[src/rtl/bball_pkg.sv]
// Shared constants and types for the basketball shot block.
// Optional feature macro: THREE_POINT_EN (long shots score 3 points).
package bball_pkg;

  typedef enum logic [1:0] {
    HELD   = 2'd0,
    FLIGHT = 2'd1,
    SCORED = 2'd2,
    DEAD   = 2'd3
  } ball_state_e;

  // Hoop windows (ball centre, inclusive), signed to match position maths
  localparam logic signed [10:0] HOOP_R_X_LO = 11'sd560;
  localparam logic signed [10:0] HOOP_R_X_HI = 11'sd584;
  localparam logic signed [10:0] HOOP_L_X_LO = 11'sd56;
  localparam logic signed [10:0] HOOP_L_X_HI = 11'sd80;
  localparam logic signed [10:0] HOOP_Y_LO   = 11'sd150;
  localparam logic signed [10:0] HOOP_Y_HI   = 11'sd160;
  localparam logic [9:0]         HOOP_R_CX   = 10'd572;
  localparam logic [9:0]         HOOP_L_CX   = 10'd68;

  // Playfield limits
  localparam logic signed [10:0] FLOOR_Y      = 11'sd370;
  localparam logic signed [10:0] SCREEN_MAX_X = 11'sd639;

  // Motion
  localparam logic signed [5:0] LAUNCH_VX_R = 6'sd3;
  localparam logic signed [5:0] LAUNCH_VX_L = -6'sd3;
  localparam logic signed [5:0] LAUNCH_VY   = -6'sd12;
  localparam logic signed [5:0] GRAVITY     = 6'sd1;
  localparam logic signed [5:0] VY_CAP      = 6'sd15;
  localparam logic signed [5:0] VEL_ZERO    = 6'sd0;

  // Post-shot countdown
  localparam logic [5:0] COOLDOWN = 6'd60;
  localparam logic [5:0] CD_STEP  = 6'd1;
  localparam logic [5:0] CD_ZERO  = 6'd0;

  // Scoring
  localparam logic [11:0] THREE_PT_DIST = 12'd200;
  localparam logic [1:0]  PTS_ZERO      = 2'd0;
  localparam logic [1:0]  PTS_TWO       = 2'd2;
  localparam logic [1:0]  PTS_THREE     = 2'd3;

  // Ball position relative to the player sprite while held
  localparam logic [9:0] HELD_DX_R     = 10'd28;
  localparam logic [9:0] HELD_DX_L_MAG = 10'd8;   // held offset is -8 facing left
  localparam logic [9:0] HELD_DY       = 10'd20;
  localparam logic [9:0] POS_ZERO      = 10'd0;

  // Reset position: player at (373,300) facing right
  localparam logic [9:0] RST_X = 10'd401;
  localparam logic [9:0] RST_Y = 10'd320;

  // Points for a basket given the release X and the hoop centre hit
  function automatic logic [1:0] shot_points(input logic [9:0] rel_x,
                                             input logic [9:0] centre);
    logic signed [11:0] d;
    d = $signed({2'b00, rel_x}) - $signed({2'b00, centre});
    if (d < 0) d = -d;
    return ($unsigned(d) > THREE_PT_DIST) ? PTS_THREE : PTS_TWO;
  endfunction

endpackage

[src/rtl/hoop_hit.sv]
// Combinational hoop detector: candidate ball centre inside either hoop
// window while the ball is falling (vy > 0).
module hoop_hit
  import bball_pkg::*;
(
  input  logic signed [10:0] cand_x,
  input  logic signed [10:0] cand_y,
  input  logic signed [5:0]  vy,
  output logic               hit_left,
  output logic               hit_right
);

  logic falling, in_y;

  // Window tests on the signed candidate position
  always_comb begin
    falling   = (vy > VEL_ZERO);
    in_y      = (cand_y >= HOOP_Y_LO) && (cand_y <= HOOP_Y_HI);
    hit_right = falling && in_y && (cand_x >= HOOP_R_X_LO) && (cand_x <= HOOP_R_X_HI);
    hit_left  = falling && in_y && (cand_x >= HOOP_L_X_LO) && (cand_x <= HOOP_L_X_HI);
  end

endmodule

[src/rtl/ball_shot.sv]
// Ball held / in flight / scored / dead controller, one update per frame.
// Optional feature macro: THREE_POINT_EN (score 3 for long release distance).
module ball_shot
  import bball_pkg::*;
(
  input  logic       frame_clk,
  input  logic       Reset,
  input  logic       shoot,
  input  logic       dir,
  input  logic [9:0] playerX,
  input  logic [9:0] playerY,
  input  logic       endGame,
  output logic [9:0] ballX,
  output logic [9:0] ballY,
  output logic [1:0] ball_state,
  output logic       score_pulse,
  output logic       miss_pulse,
  output logic [1:0] score_value
);

  ball_state_e       state_q, state_d;
  logic [9:0]        bx_q, bx_d, by_q, by_d;
  logic signed [5:0] vx_q, vx_d, vy_q, vy_d;
  logic [5:0]        cnt_q, cnt_d;
  logic              shoot_prev_q;
  logic              sp_q, sp_d, mp_q, mp_d;
  logic [1:0]        sv_q, sv_d;
`ifdef THREE_POINT_EN
  logic [9:0]        relx_q, relx_d;
`endif

  logic [9:0]        held_x, held_y;
  logic signed [10:0] nx, ny;
  logic signed [5:0] vy_inc;
  logic              hit_l, hit_r, miss;

  // Held position, candidate flight position and miss test
  always_comb begin
    if (dir)                        held_x = playerX + HELD_DX_R;
    else if (playerX >= HELD_DX_L_MAG) held_x = playerX - HELD_DX_L_MAG;
    else                            held_x = POS_ZERO;
    held_y = playerY + HELD_DY;
    nx     = $signed({1'b0, bx_q}) + $signed({{5{vx_q[5]}}, vx_q});
    ny     = $signed({1'b0, by_q}) + $signed({{5{vy_q[5]}}, vy_q});
    vy_inc = (vy_q >= VY_CAP) ? VY_CAP : vy_q + GRAVITY;
    miss   = nx[10] || (ny >= FLOOR_Y) || (nx > SCREEN_MAX_X);
  end

  hoop_hit u_hoop (
    .cand_x   (nx),
    .cand_y   (ny),
    .vy       (vy_q),
    .hit_left (hit_l),
    .hit_right(hit_r)
  );

  // Next-state, motion and pulse logic; everything holds while endGame is high
  always_comb begin
    state_d = state_q;
    bx_d    = bx_q;
    by_d    = by_q;
    vx_d    = vx_q;
    vy_d    = vy_q;
    cnt_d   = cnt_q;
    sp_d    = 1'b0;
    mp_d    = 1'b0;
    sv_d    = PTS_ZERO;
`ifdef THREE_POINT_EN
    relx_d  = relx_q;
`endif
    if (!endGame) begin
      case (state_q)
        HELD: begin
          bx_d = held_x;
          by_d = held_y;
          if (shoot && !shoot_prev_q) begin
            state_d = FLIGHT;
            vx_d    = dir ? LAUNCH_VX_R : LAUNCH_VX_L;
            vy_d    = LAUNCH_VY;
`ifdef THREE_POINT_EN
            relx_d  = held_x;
`endif
          end
        end
        FLIGHT: begin
          // Negative candidates only occur on a miss; clamp what is displayed
          bx_d = nx[10] ? POS_ZERO : nx[9:0];
          by_d = ny[10] ? POS_ZERO : ny[9:0];
          vy_d = vy_inc;
          if (hit_l || hit_r) begin
            state_d = SCORED;
            cnt_d   = COOLDOWN;
            sp_d    = 1'b1;
`ifdef THREE_POINT_EN
            sv_d    = shot_points(relx_q, hit_r ? HOOP_R_CX : HOOP_L_CX);
`else
            sv_d    = PTS_TWO;
`endif
          end else if (miss) begin
            state_d = DEAD;
            cnt_d   = COOLDOWN;
            mp_d    = 1'b1;
          end
        end
        default: begin
          cnt_d = cnt_q - CD_STEP;
          if (cnt_q <= CD_STEP) begin
            cnt_d   = CD_ZERO;
            state_d = HELD;
          end
        end
      endcase
    end
  end

  // State register; Reset overrides endGame and every state
  always_ff @(posedge frame_clk) begin
    if (Reset) begin
      state_q      <= HELD;
      bx_q         <= RST_X;
      by_q         <= RST_Y;
      vx_q         <= VEL_ZERO;
      vy_q         <= VEL_ZERO;
      cnt_q        <= CD_ZERO;
      shoot_prev_q <= 1'b1;
      sp_q         <= 1'b0;
      mp_q         <= 1'b0;
      sv_q         <= PTS_ZERO;
`ifdef THREE_POINT_EN
      relx_q       <= POS_ZERO;
`endif
    end else begin
      state_q      <= state_d;
      bx_q         <= bx_d;
      by_q         <= by_d;
      vx_q         <= vx_d;
      vy_q         <= vy_d;
      cnt_q        <= cnt_d;
      shoot_prev_q <= shoot;
      sp_q         <= sp_d;
      mp_q         <= mp_d;
      sv_q         <= sv_d;
`ifdef THREE_POINT_EN
      relx_q       <= relx_d;
`endif
    end
  end

  assign ballX       = bx_q;
  assign ballY       = by_q;
  assign ball_state  = state_q;
  assign score_pulse = sp_q;
  assign miss_pulse  = mp_q;
  assign score_value = sv_q;

endmodule

[config.mk]
export PLATFORM = ihp-sg13g2
export DESIGN_NAME = ball_shot
export DESIGN_NICKNAME = d
export VERILOG_FILES = /design/src/rtl/bball_pkg.sv /design/src/rtl/hoop_hit.sv /design/src/rtl/ball_shot.sv
export SDC_FILE = /design/constraint.sdc
export NUM_CORES = 1
export LEC_CHECK = 0
export BUFFER_PORTS_ARGS = -buffer_cell sg13g2_buf_2
export CAP_MARGIN = 10
export CORE_ASPECT_RATIO = 1.25
export CORE_UTILIZATION = 62
export CTS_BUF_LIST = sg13g2_buf_2
export DETAILED_ROUTE_END_ITERATION = 10
export GPL_ROUTABILITY_DRIVEN = 0
export PLACE_DENSITY = 0.84
export SYNTH_ARGS = -nofsm -noshare
export SYNTH_HDL_FRONTEND = slang
export SYNTH_SLANG_ARGS = --single-unit
[constraint.sdc]
create_clock -name frame_clk -period 2.3 [get_ports frame_clk]
set_input_delay 0.115 -clock frame_clk [delete_from_list [all_inputs] [get_ports frame_clk]]
set_output_delay 0.115 -clock frame_clk [all_outputs]
set_load 0.01 [all_outputs]
# Word-level counts from Yosys, hierarchy flattened
# Index checks and enable logic that the tools add are counted.
# op_classes
bitwise,3
muxes,22
eq_ne,3
reduce_logical,21
add_sub_neg,7
n_lt_le_gt_ge,12
# ops
cell,n
two-way mux 10 bit,4
case mux 10 bit (2 select lines),2
two-way mux 6 bit,6
case mux 6 bit (2 select lines),2
adder 11 x 6 -> 11 bit,2
"adder 10 x 5 -> 10 bit, second input constant",2
">= comparator 11 x 10 -> 1 bit, second input constant",1
">= comparator 11 bit, second input constant",1
">= comparator 11 x 7 -> 1 bit, second input constant",1
">= comparator 11 x 9 -> 1 bit, second input constant",1
"greater-than comparator 11 bit, second input constant",1
"<= comparator 11 bit, second input constant",1
"<= comparator 11 x 8 -> 1 bit, second input constant",1
"<= comparator 11 x 9 -> 1 bit, second input constant",1
">= comparator 10 x 4 -> 1 bit, second input constant",1
two-way mux 2 bit,5
"subtractor 10 x 4 -> 10 bit, second input constant",1
AND reduction 3 bit,3
logical AND 1 bit,7
"adder 6 x 2 -> 6 bit, second input constant",1
">= comparator 6 x 5 -> 1 bit, second input constant",1
"greater-than comparator 6 x 1 -> 1 bit, second input constant",1
"<= comparator 6 x 1 -> 1 bit, second input constant",1
"subtractor 6 x 1 -> 6 bit, second input constant",1
other kinds (15),20
# word_totals
reg_bits,45
out_inout_bits,26
in_bits,25
elab_cells,78

# Longest topological paths before layout
# Gate-level depths: netlist of run 1.
# logic_depth
ltp_word,9
ltp_mapped,15
depth_no_buf,10

# Hierarchy
# From an unflattened synthesis of run 1, not the netlist that was laid out.
# unflattened
hier_cells,527
area_unflattened_um2,6797.8
# by_module_without_submodules
module,cells_per_inst,area_each_um2,instances
ball_shot,505,6545.7,1
hoop_hit,22,252.1,1

# Worst setup path after synthesis of run 1
# No wires, ideal clock.
# synth_path
path_kind,register to register
from,register by_q[1] (netlist: ballY[1])
to,register cnt_q[5]
slack_ns,0.435
t_arrival_ns,1.727
required_time_ns,2.161
setup_time_ns,0.139
path_stages_with_launch,15
path_cell_list,dfrbpq_1 buf_8 or2_1 a221oi_1 a221oi_1 buf_4 buf_8 o21ai_1 and4_1 nand4_1 nor4_2 or2_1 buf_4 nand2_2 a221oi_1
# synth_via
elab_chain_len,9
elab_cells_between_ends,17
cone_classes,1 x add/sub; 3 x order compare; 1 x eq/ne; 2 x mux; 10 x reduce/logical
# synth_rtl
element,line,source
"start, declared",ball_shot.sv:22,"logic [9:0] bx_q, bx_d, by_q, by_d;"
"start signal, assigned",ball_shot.sv:135,by_q <= by_d;
adder 11 x 6 -> 11 bit *,ball_shot.sv:44,"ny = $signed({1'b0, by_q}) + $signed({{5{vy_q[5]}}, vy_q});"
>= comparator 11 x 9 -> 1 bit / <= comparator 11 x 9 -> 1 bit (equally long branches),hoop_hit.sv:18,in_y = (cand_y >= HOOP_Y_LO) && (cand_y <= HOOP_Y_HI);
logical AND 1 bit,hoop_hit.sv:18,
logical AND 1 bit,"hoop_hit.sv:19, hoop_hit.sv:20",
logical AND 1 bit (on tied branches) (2 in a row),"hoop_hit.sv:20, hoop_hit.sv:19",
logical OR 1 bit,ball_shot.sv:90,if (hit_l || hit_r) begin
!= test 3 bit (no source line) / two-way mux 6 bit (equally long branches),n/a,
AND reduction 3 bit (no source line) / case mux 6 bit (2 select lines) (equally long branches),n/a,
"end signal, assigned",ball_shot.sv:138,cnt_q <= cnt_d;
"end, declared",ball_shot.sv:24,"logic [5:0] cnt_q, cnt_d;"
# Mark *: on every way between the ends. The rest lies on a longest branch, timed or not.
# A chain may end at the register's enable or synchronous reset.

# Worst setup path after layout of run 1
# layout_path
from,register bx_q[3] (netlist: ballX[3])
to,register cnt_q[0]
# layout_via
elab_chain_len,7
elab_cells_between_ends,17
cone_classes,1 x add/sub; 5 x order compare; 1 x eq/ne; 2 x mux; 8 x reduce/logical
# layout_rtl
element,line,source
"start, declared",ball_shot.sv:22,
"start signal, assigned",ball_shot.sv:120,bx_q <= RST_X;
"start signal, assigned",ball_shot.sv:134,bx_q <= bx_d;
adder 11 x 6 -> 11 bit *,ball_shot.sv:43,"nx = $signed({1'b0, bx_q}) + $signed({{5{vx_q[5]}}, vx_q});"
>= comparator 11 x 7 -> 1 bit / >= comparator 11 bit (equally long branches),"hoop_hit.sv:20, hoop_hit.sv:19",
logical AND 1 bit (on tied branches) (2 in a row),"hoop_hit.sv:20, hoop_hit.sv:19",
logical OR 1 bit,ball_shot.sv:90,
!= test 3 bit (no source line) / two-way mux 6 bit (equally long branches),n/a,
AND reduction 3 bit (no source line) / case mux 6 bit (2 select lines) (equally long branches),n/a,
# Marked as above.

==> results.md, run 1 <==
- Initial Util: a little under two thirds
- # fillers: 649
- Final period utilization: 93.2%
- Slew headroom: between 80% and 90%
- Antenna violations before repair: 0
- Critical Path Max Stage Delay: roughly 0.29 ns
- Cell variety after synth: 36
- Synth top cells by count: nor2_1, o21ai_1, a21oi_1
- Yosys warning count: 1
- GR Overflow Total: 0
- Number of DRC markers in iteration 0: between 400 and 500
- Synth Instances: between 600 and 700
- Unrepaired setup endpoints after global routing: false
- Top Usage Layer GRT: Metal2
- Root Buffer: buf_2
- WS Path Type: reg -> reg
- Synthesis-to-finish area growth: 8.48%
- Clock tree buffer depth: 2
- Via density per instance: approximately 6.6
- Clock network power share: 14.8%
- Die footprint: 21,000 sq um
- Slew Viols, Final: 0
- Synthesized cell area: around 7500 sq um
- F_max: about 0.47 GHz
- Net Sw Power: between 400 and 500 uW
- Vias in the first global route: ~4,100
- Leakage power: 0.259 uW
- Crit-path max FO: 8
- Minimum clock period: 2.14 ns
- GR Util Metal2: between 30% and 40%
- Finished Cell Area: ~8100 sq um
- Max-fanout violation count: 0
- Final setup viols: 0
- #FFs+latches synth: 40
- Max cap viols: 0
- Clock Sinks: 40
- Width of the chip: around 130 microns
- First-pass GRT wire length: about 26,000 microns
- CP startpoint kind: flop
- Combinational share of power: 22.2%
- Port buffer count: around 50
- # Taps: 0
- Antenna cells: 0
- DR DRC count: 0
- Synth top area share: a little over a quarter
- Metal3 Use GR: between 10% and 20%
- Cell mode on critical path: o21ai_1
- CTS tree: built
- Seq pwr share: 62.9%
- Htree depth: 3
- Die H: roughly 160 microns
- Worst Hold Class: in -> reg
- Crit end category: flop
- Pwr Total: between 1500 and 2000 uW
- Flip-flop and latch area: between 1500 and 2000 sq um
- Seq/Total Area, Yosys: 26.2%
- Largest net degree at the start of global routing: 9
- Fin. Hold Viols: 0
- Ranking of synthesized cells by area: dfrbpq_1, o21ai_1, nor2_1, a21oi_1, buf_1
- Total GRT Usage: around 11%
- Syn_area_per_cell: 12.4 sq um
- PwrDens: approximately 200 nW/um^2
- Min Hold Slack: around 0.058 ns
- CP arrival: ~2.3 ns
- Final wirelength: 16,600 microns
- Core footprint: between 10,000 and 15,000 sq um
- Critical Path RT: ~2.4 ns
- Post-Route Setup TNS: 0 ns
- First-pass DRT Iterations: 5
- DR WL/cell: roughly 24 microns
- GRT Metal4 Usage: 0.183%
- CTS Buf Count: 9
- Buf/Inv on CP: 1
- Worst-path cell chain: buf_1 -> nand2b_1 -> nor3_2 -> a22oi_1 -> xnor2_1 -> nand3_1 -> o21ai_1 -> nor4_2 -> or2_1 -> o21ai_1 -> a21o_1
- Top-count cell post-synth: nor2_1
- Final ANT Viol Nets: 0
- Top FF cell, synth: dfrbpq_1
- Slowest CP cell: dfrbpq_1
- Clock Latency Late Sink: approximately 0.26 ns
- Delay-heaviest family, CP: simple AND/OR/NAND/NOR gates
- Layout Skew: 0.0161 ns
- Share of post-route cells with drive strength above 1: 10.0%
- Top-Level Pins: between 50 and 60
- Outcome: complete, no violations
- Vias: around 4,600
- Area of the multi-input gates: about 4800 sq um
- Final #Nets: 724
- Final HPWL DP: 13,400 microns
- Placement Rows: 32
- Internal: 1190 uW
- Tightest Pin Transition: about 0.38 ns
- Placed Area: 7950 sq um
- Post-synth top area cell: dfrbpq_1
- Switch share: 25.3%
- Peak supply drop: roughly 2500 uV
- Clock-pin slew on the worst setup and hold paths: 0.08 ns
## placed cells by master, fill, tap and decap left out, types with 2 or more instances in the layout
| cell type | Yosys | layout |
|---|---|---|
| nand3_1 | 18 | 18 |
| nor4_2 | 1 | 2 |
| a21oi_1 | 45 | 45 |
| nand3b_1 | 6 | 6 |
| nor2b_1 | 21 | 21 |
| mux2_1 | 7 | 7 |
| nor3_2 | 2 | 2 |
| dfrbpq_1 | 40 | 40 |
| or4_1 | 3 | 3 |
| xor2_1 | 10 | 10 |
| and3_1 | 8 | 8 |
| nand4_1 | 12 | 12 |
| a22oi_1 | 22 | 22 |
| or2_1 | 15 | 15 |
| a21o_1 | 11 | 11 |
| buf_2 | 5 | 63 |
| xnor2_1 | 19 | 19 |
| and2_1 | 21 | 21 |
| nor3_1 | 27 | 27 |
| o21ai_1 | 67 | 67 |
| and4_1 | 7 | 7 |
| nand2b_1 | 23 | 23 |
| nor2_1 | 70 | 70 |
| a221oi_1 | 17 | 17 |
| tiehi | 1 | 40 |
| or3_1 | 9 | 9 |
| nor4_1 | 6 | 5 |
| inv_1 | 23 | 23 |
| buf_1 | 38 | 51 |
| nand2_1 | 29 | 29 |
## worst paths after layout
| check | start | endpoint | slack [ns] | cells past startpoint |
|---|---|---|---|---|
| max | ballX[3] | cnt_q[0] | 0.16 | 11 |
| min | shoot | shoot_prev_q | 0.06 | 2 |
| max reg2reg | ballX[3] | cnt_q[0] | 0.16 | 11 |
| min reg2reg | ball_state[1] | ball_state[1] | 0.34 | 2 |
## registers in the layout (all words and copies together), names as in the netlist
| signal | flops |
|---|---|
| ballX | 10 |
| cnt_q | 6 |
| ballY | 10 |
| miss_pulse | 1 |
| vx_q | 3 |
| shoot_prev_q | 1 |
| vy_q | 6 |
| ball_state | 2 |
| score_value | 1 |
## cell families after synthesis
| family | Yosys count | synth area share [%] |
|---|---|---|
| simple gates | 281 | 34.5 |
| buf+inv | 81 | 9.75 |
| other cells | 2 | 0.194 |
| flops | 40 | 26.2 |
| mux | 7 | 1.70 |
| xor+xnor | 29 | 5.64 |
| compound gates | 162 | 22.0 |
## through the flow
| step | setup WS (ns) | std cells | utilization [%] |
|---|---|---|---|
| floorplan | 0.435 | 641 | - |
| global placement | 0.238 | 681 | 67.4 |
| detailed placement | 0.108 | 681 | 67.4 |
| CTS | 0.0587 | 690 | 68.1 |
| global route | 0.00987 | 697 | 68.7 |
| finish | 0.156 | 697 | 68.7 |
## what timing repair did
action | CTS | global route
endpoints found under the setup margin | 0 | 9
gates resized for setup | 0 | 4
hold buffers | 0 | 0
setup buffers | 0 | 7
## area by class of cell
type,instances,area share [%]
multi-input cells,479,59.0
flip-flops and latches,40,24.2
repair buffers,105,10.6
tie cells,41,3.67
inverters,23,1.55
clock buffers,9,1.01
## power groups by stage
stage / registers (uW) / clock network (uW) / logic, uW
2_1_floorplan: 1000 / 0 / 264
3_3_place_gp: 1020 / 0 / 333
3_5_place_dp: 1020 / 0 / 345
4_1_cts: 1000 / 243 / 347
5_1_grt: 1000 / 273 / 393
6_report: 1000 / 235 / 354
## routing by layer
| layer | share of wire [%] | wire, microns |
|---|---|---|
| Metal2 | 56 | 9200 |
| Metal3 | 35 | 5800 |
| Metal5 | 0 | 0 |
| Metal4 | 9.4 | 1560 |
Power figures use the tool's default switching activity.
==> inputs of run 2 (changes only) <==
--- a/config.mk
+++ b/config.mk
@@ -5,14 +5,15 @@
 export SDC_FILE = /design/constraint.sdc
 export NUM_CORES = 1
 export LEC_CHECK = 0
-export BUFFER_PORTS_ARGS = -buffer_cell sg13g2_buf_2
 export CAP_MARGIN = 10
 export CORE_ASPECT_RATIO = 1.25
-export CORE_UTILIZATION = 62
+export CORE_UTILIZATION = 66
 export CTS_BUF_LIST = sg13g2_buf_2
 export DETAILED_ROUTE_END_ITERATION = 10
+export DONT_BUFFER_PORTS = 1
 export GPL_ROUTABILITY_DRIVEN = 0
-export PLACE_DENSITY = 0.84
+export PLACE_DENSITY = 0.83
+export SKIP_LAST_GASP = 1
 export SYNTH_ARGS = -nofsm -noshare
 export SYNTH_HDL_FRONTEND = slang
 export SYNTH_SLANG_ARGS = --single-unit
==> results.md, run 2 (synthesized netlist as in run 1, its figures left out) <==
- Final ANT Viol Nets: 0
- Placement Rows: 31
- Clock tree buffer depth: 2
- WS Path Type: reg -> reg
- DR WL/cell: ~24 microns
- Width of the chip: between 100 and 150 microns
- Final setup viols: 0
- Hold_sp: Reset
- Worst Reg-to-Reg Cells: 12
- Worst slack, placed: roughly 0.15 ns
- Layout Skew: roughly 0.024 ns
- Share of post-route cells with drive strength above 1: under 10%
- Initial Util: 67.4%
- Total GRT Usage: between 10% and 20%
- First-pass GRT wire length: between 20,000 and 25,000 microns
- Flop-to-flop setup slack: 0.11 ns
- Critical Path RT: between 2 and 2.5 ns
- Clock Sinks: 40
- Htree depth: 3
- Routed Metal3 length: between 6000 and 7000 microns
- Final period utilization: a little over nine tenths
- Slew Viols, Final: 0
- Clock Latency Late Sink: approximately 0.27 ns
- Root Buffer: buf_2
- Synthesis-to-finish area growth: 3.43%
- # fillers: roughly 570
- Metal4 wire length: approximately 1500 microns
- GR Overflow Total: 0
- Final wirelength: ~16,000 microns
- Crit end category: flop
- Top-Level Pins: 51
- CP arrival: approximately 2.3 ns
- Core footprint: approximately 11,000 sq um
- Most common cell after layout, fill and taps aside: nor2_1
- Metal2 WL: approximately 8300 microns
- Antenna cells: 0
- Crit Reg-Reg Endpoint: cnt_q[0]
- Final #Nets: between 600 and 700
- Vias in the first global route: 3,909
- Leakage power: between 0.2 and 0.25 uW
- Tightest Pin Transition: approximately 0.38 ns
- # Taps: 0
- Peak supply drop: ~2300 uV
- Minimum clock period: 2.19 ns
- Antenna violations before repair: 0
- Port buffer count: 0
- Final WS setup: 0.113 ns
- Vias: 4,472
- Reg-to-Reg Start: vy_q[0]
- Critical path launch point: vy_q[0]
- Max-fanout violation count: 0
- Final HPWL DP: 12,000 microns
- Slew headroom: a little over four fifths
- Most frequent cells in the layout: nor2_1, o21ai_1, buf_1
- PwrDens: ~200 nW/um^2
- Placed Area: around 7500 sq um
- Worst hold stages: 3
- Clock-pin slew on the worst setup and hold paths: roughly 0.07 ns
- Die H: roughly 150 microns
- DR DRC count: 0
- Die footprint: roughly 20,000 sq um
- Max cap viols: 0
- Via density per instance: 6.88
- Crit-path max FO: 7
- F_max: around 0.46 GHz
- CTS tree: built
- CP startpoint kind: flop
- WHS Endpoint: cnt_q[3]
- Worst Hold Class: in -> reg
- Min Hold Slack: roughly 0.044 ns
- CTS Buf Count: 9
- Largest net degree at the start of global routing: 34
- Finished Cell Area: about 7700 sq um
- Outcome: complete, no violations
- Number of DRC markers in iteration 0: approximately 400
- First-pass DRT Iterations: 4
- Fin. Hold Viols: 0
[run 2: critical path, cell delays in order, from the launching register on]
cell	delay (ns)
dfrbpq_1	0.25
and2_1	0.10
a221oi_1	0.25
a221oi_1	0.18
buf_1	0.14
buf_1	0.14
nand3_1	0.07
nand4_1	0.17
a22oi_1	0.12
o21ai_1	0.12
or2_1	0.18
o21ai_1	0.19
a21o_1	0.16
[run 2: report_power, final]
group | internal (uW) | switching, uW | total (uW)
Sequential | 966 | 38.2 | 1000
Clock | 77.2 | 157 | 235
Combinational | 127 | 186 | 313
[run 2: layer usage]
| layer | vias to the layer above | part of all wire, % | global-route usage (%) |
|---|---|---|---|
| Metal2 | 2005 | 53 | 31.7 |
| Metal5 | - | 0 | 0 |
| Metal3 | 282 | 38 | 13.5 |
| Metal1 | 2185 | - | - |
| Metal4 | 0 | 9.2 | 0.475 |
[run 2: repair_timing]
item                                   in CTS  in global routing
setup endpoints to repair                   0                  8
setup buffers                               0                  4
hold buffers                                4                  2
endpoints found under the hold margin      33                  4
resized for setup                           0                  2
[run 2: worst max-delay path by stage]
| stage | slack [ns] | end | cells past startpoint |
|---|---|---|---|
| after floorplan | 0.43 | cnt_q[5] | 14 |
| after global placement | 0.20 | cnt_q[5] | 11 |
| after detailed placement | 0.15 | cnt_q[5] | 11 |
| after CTS | 0.1 | cnt_q[5] | 10 |
| after global routing | -0.004 | cnt_q[4] | 11 |
| final | 0.11 | cnt_q[0] | 12 |
[run 2: stage by stage]
stage | utilization (%) | power (uW) | cells | setup TNS, ns
6_report | 69.7 | 1550 | 650 | 0
5_1_grt | 69.7 | 1620 | 650 | -0.00448
4_1_cts | 68.7 | 1550 | 639 | 0
3_5_place_dp | 67.3 | 1310 | 626 | 0
3_3_place_gp | 67.3 | 1300 | 626 | 0
2_1_floorplan | - | 1270 | 641 | 0
[run 2: area by class of cell]
type	count	area [sq um]	area share, %
inverter	23	125	1.62
timing repair buffer	58	479	6.20
sequential	40	1960	25.4
tie	41	298	3.85
multi-input combinational	479	4780	61.9
clock buffer	9	81.6	1.06
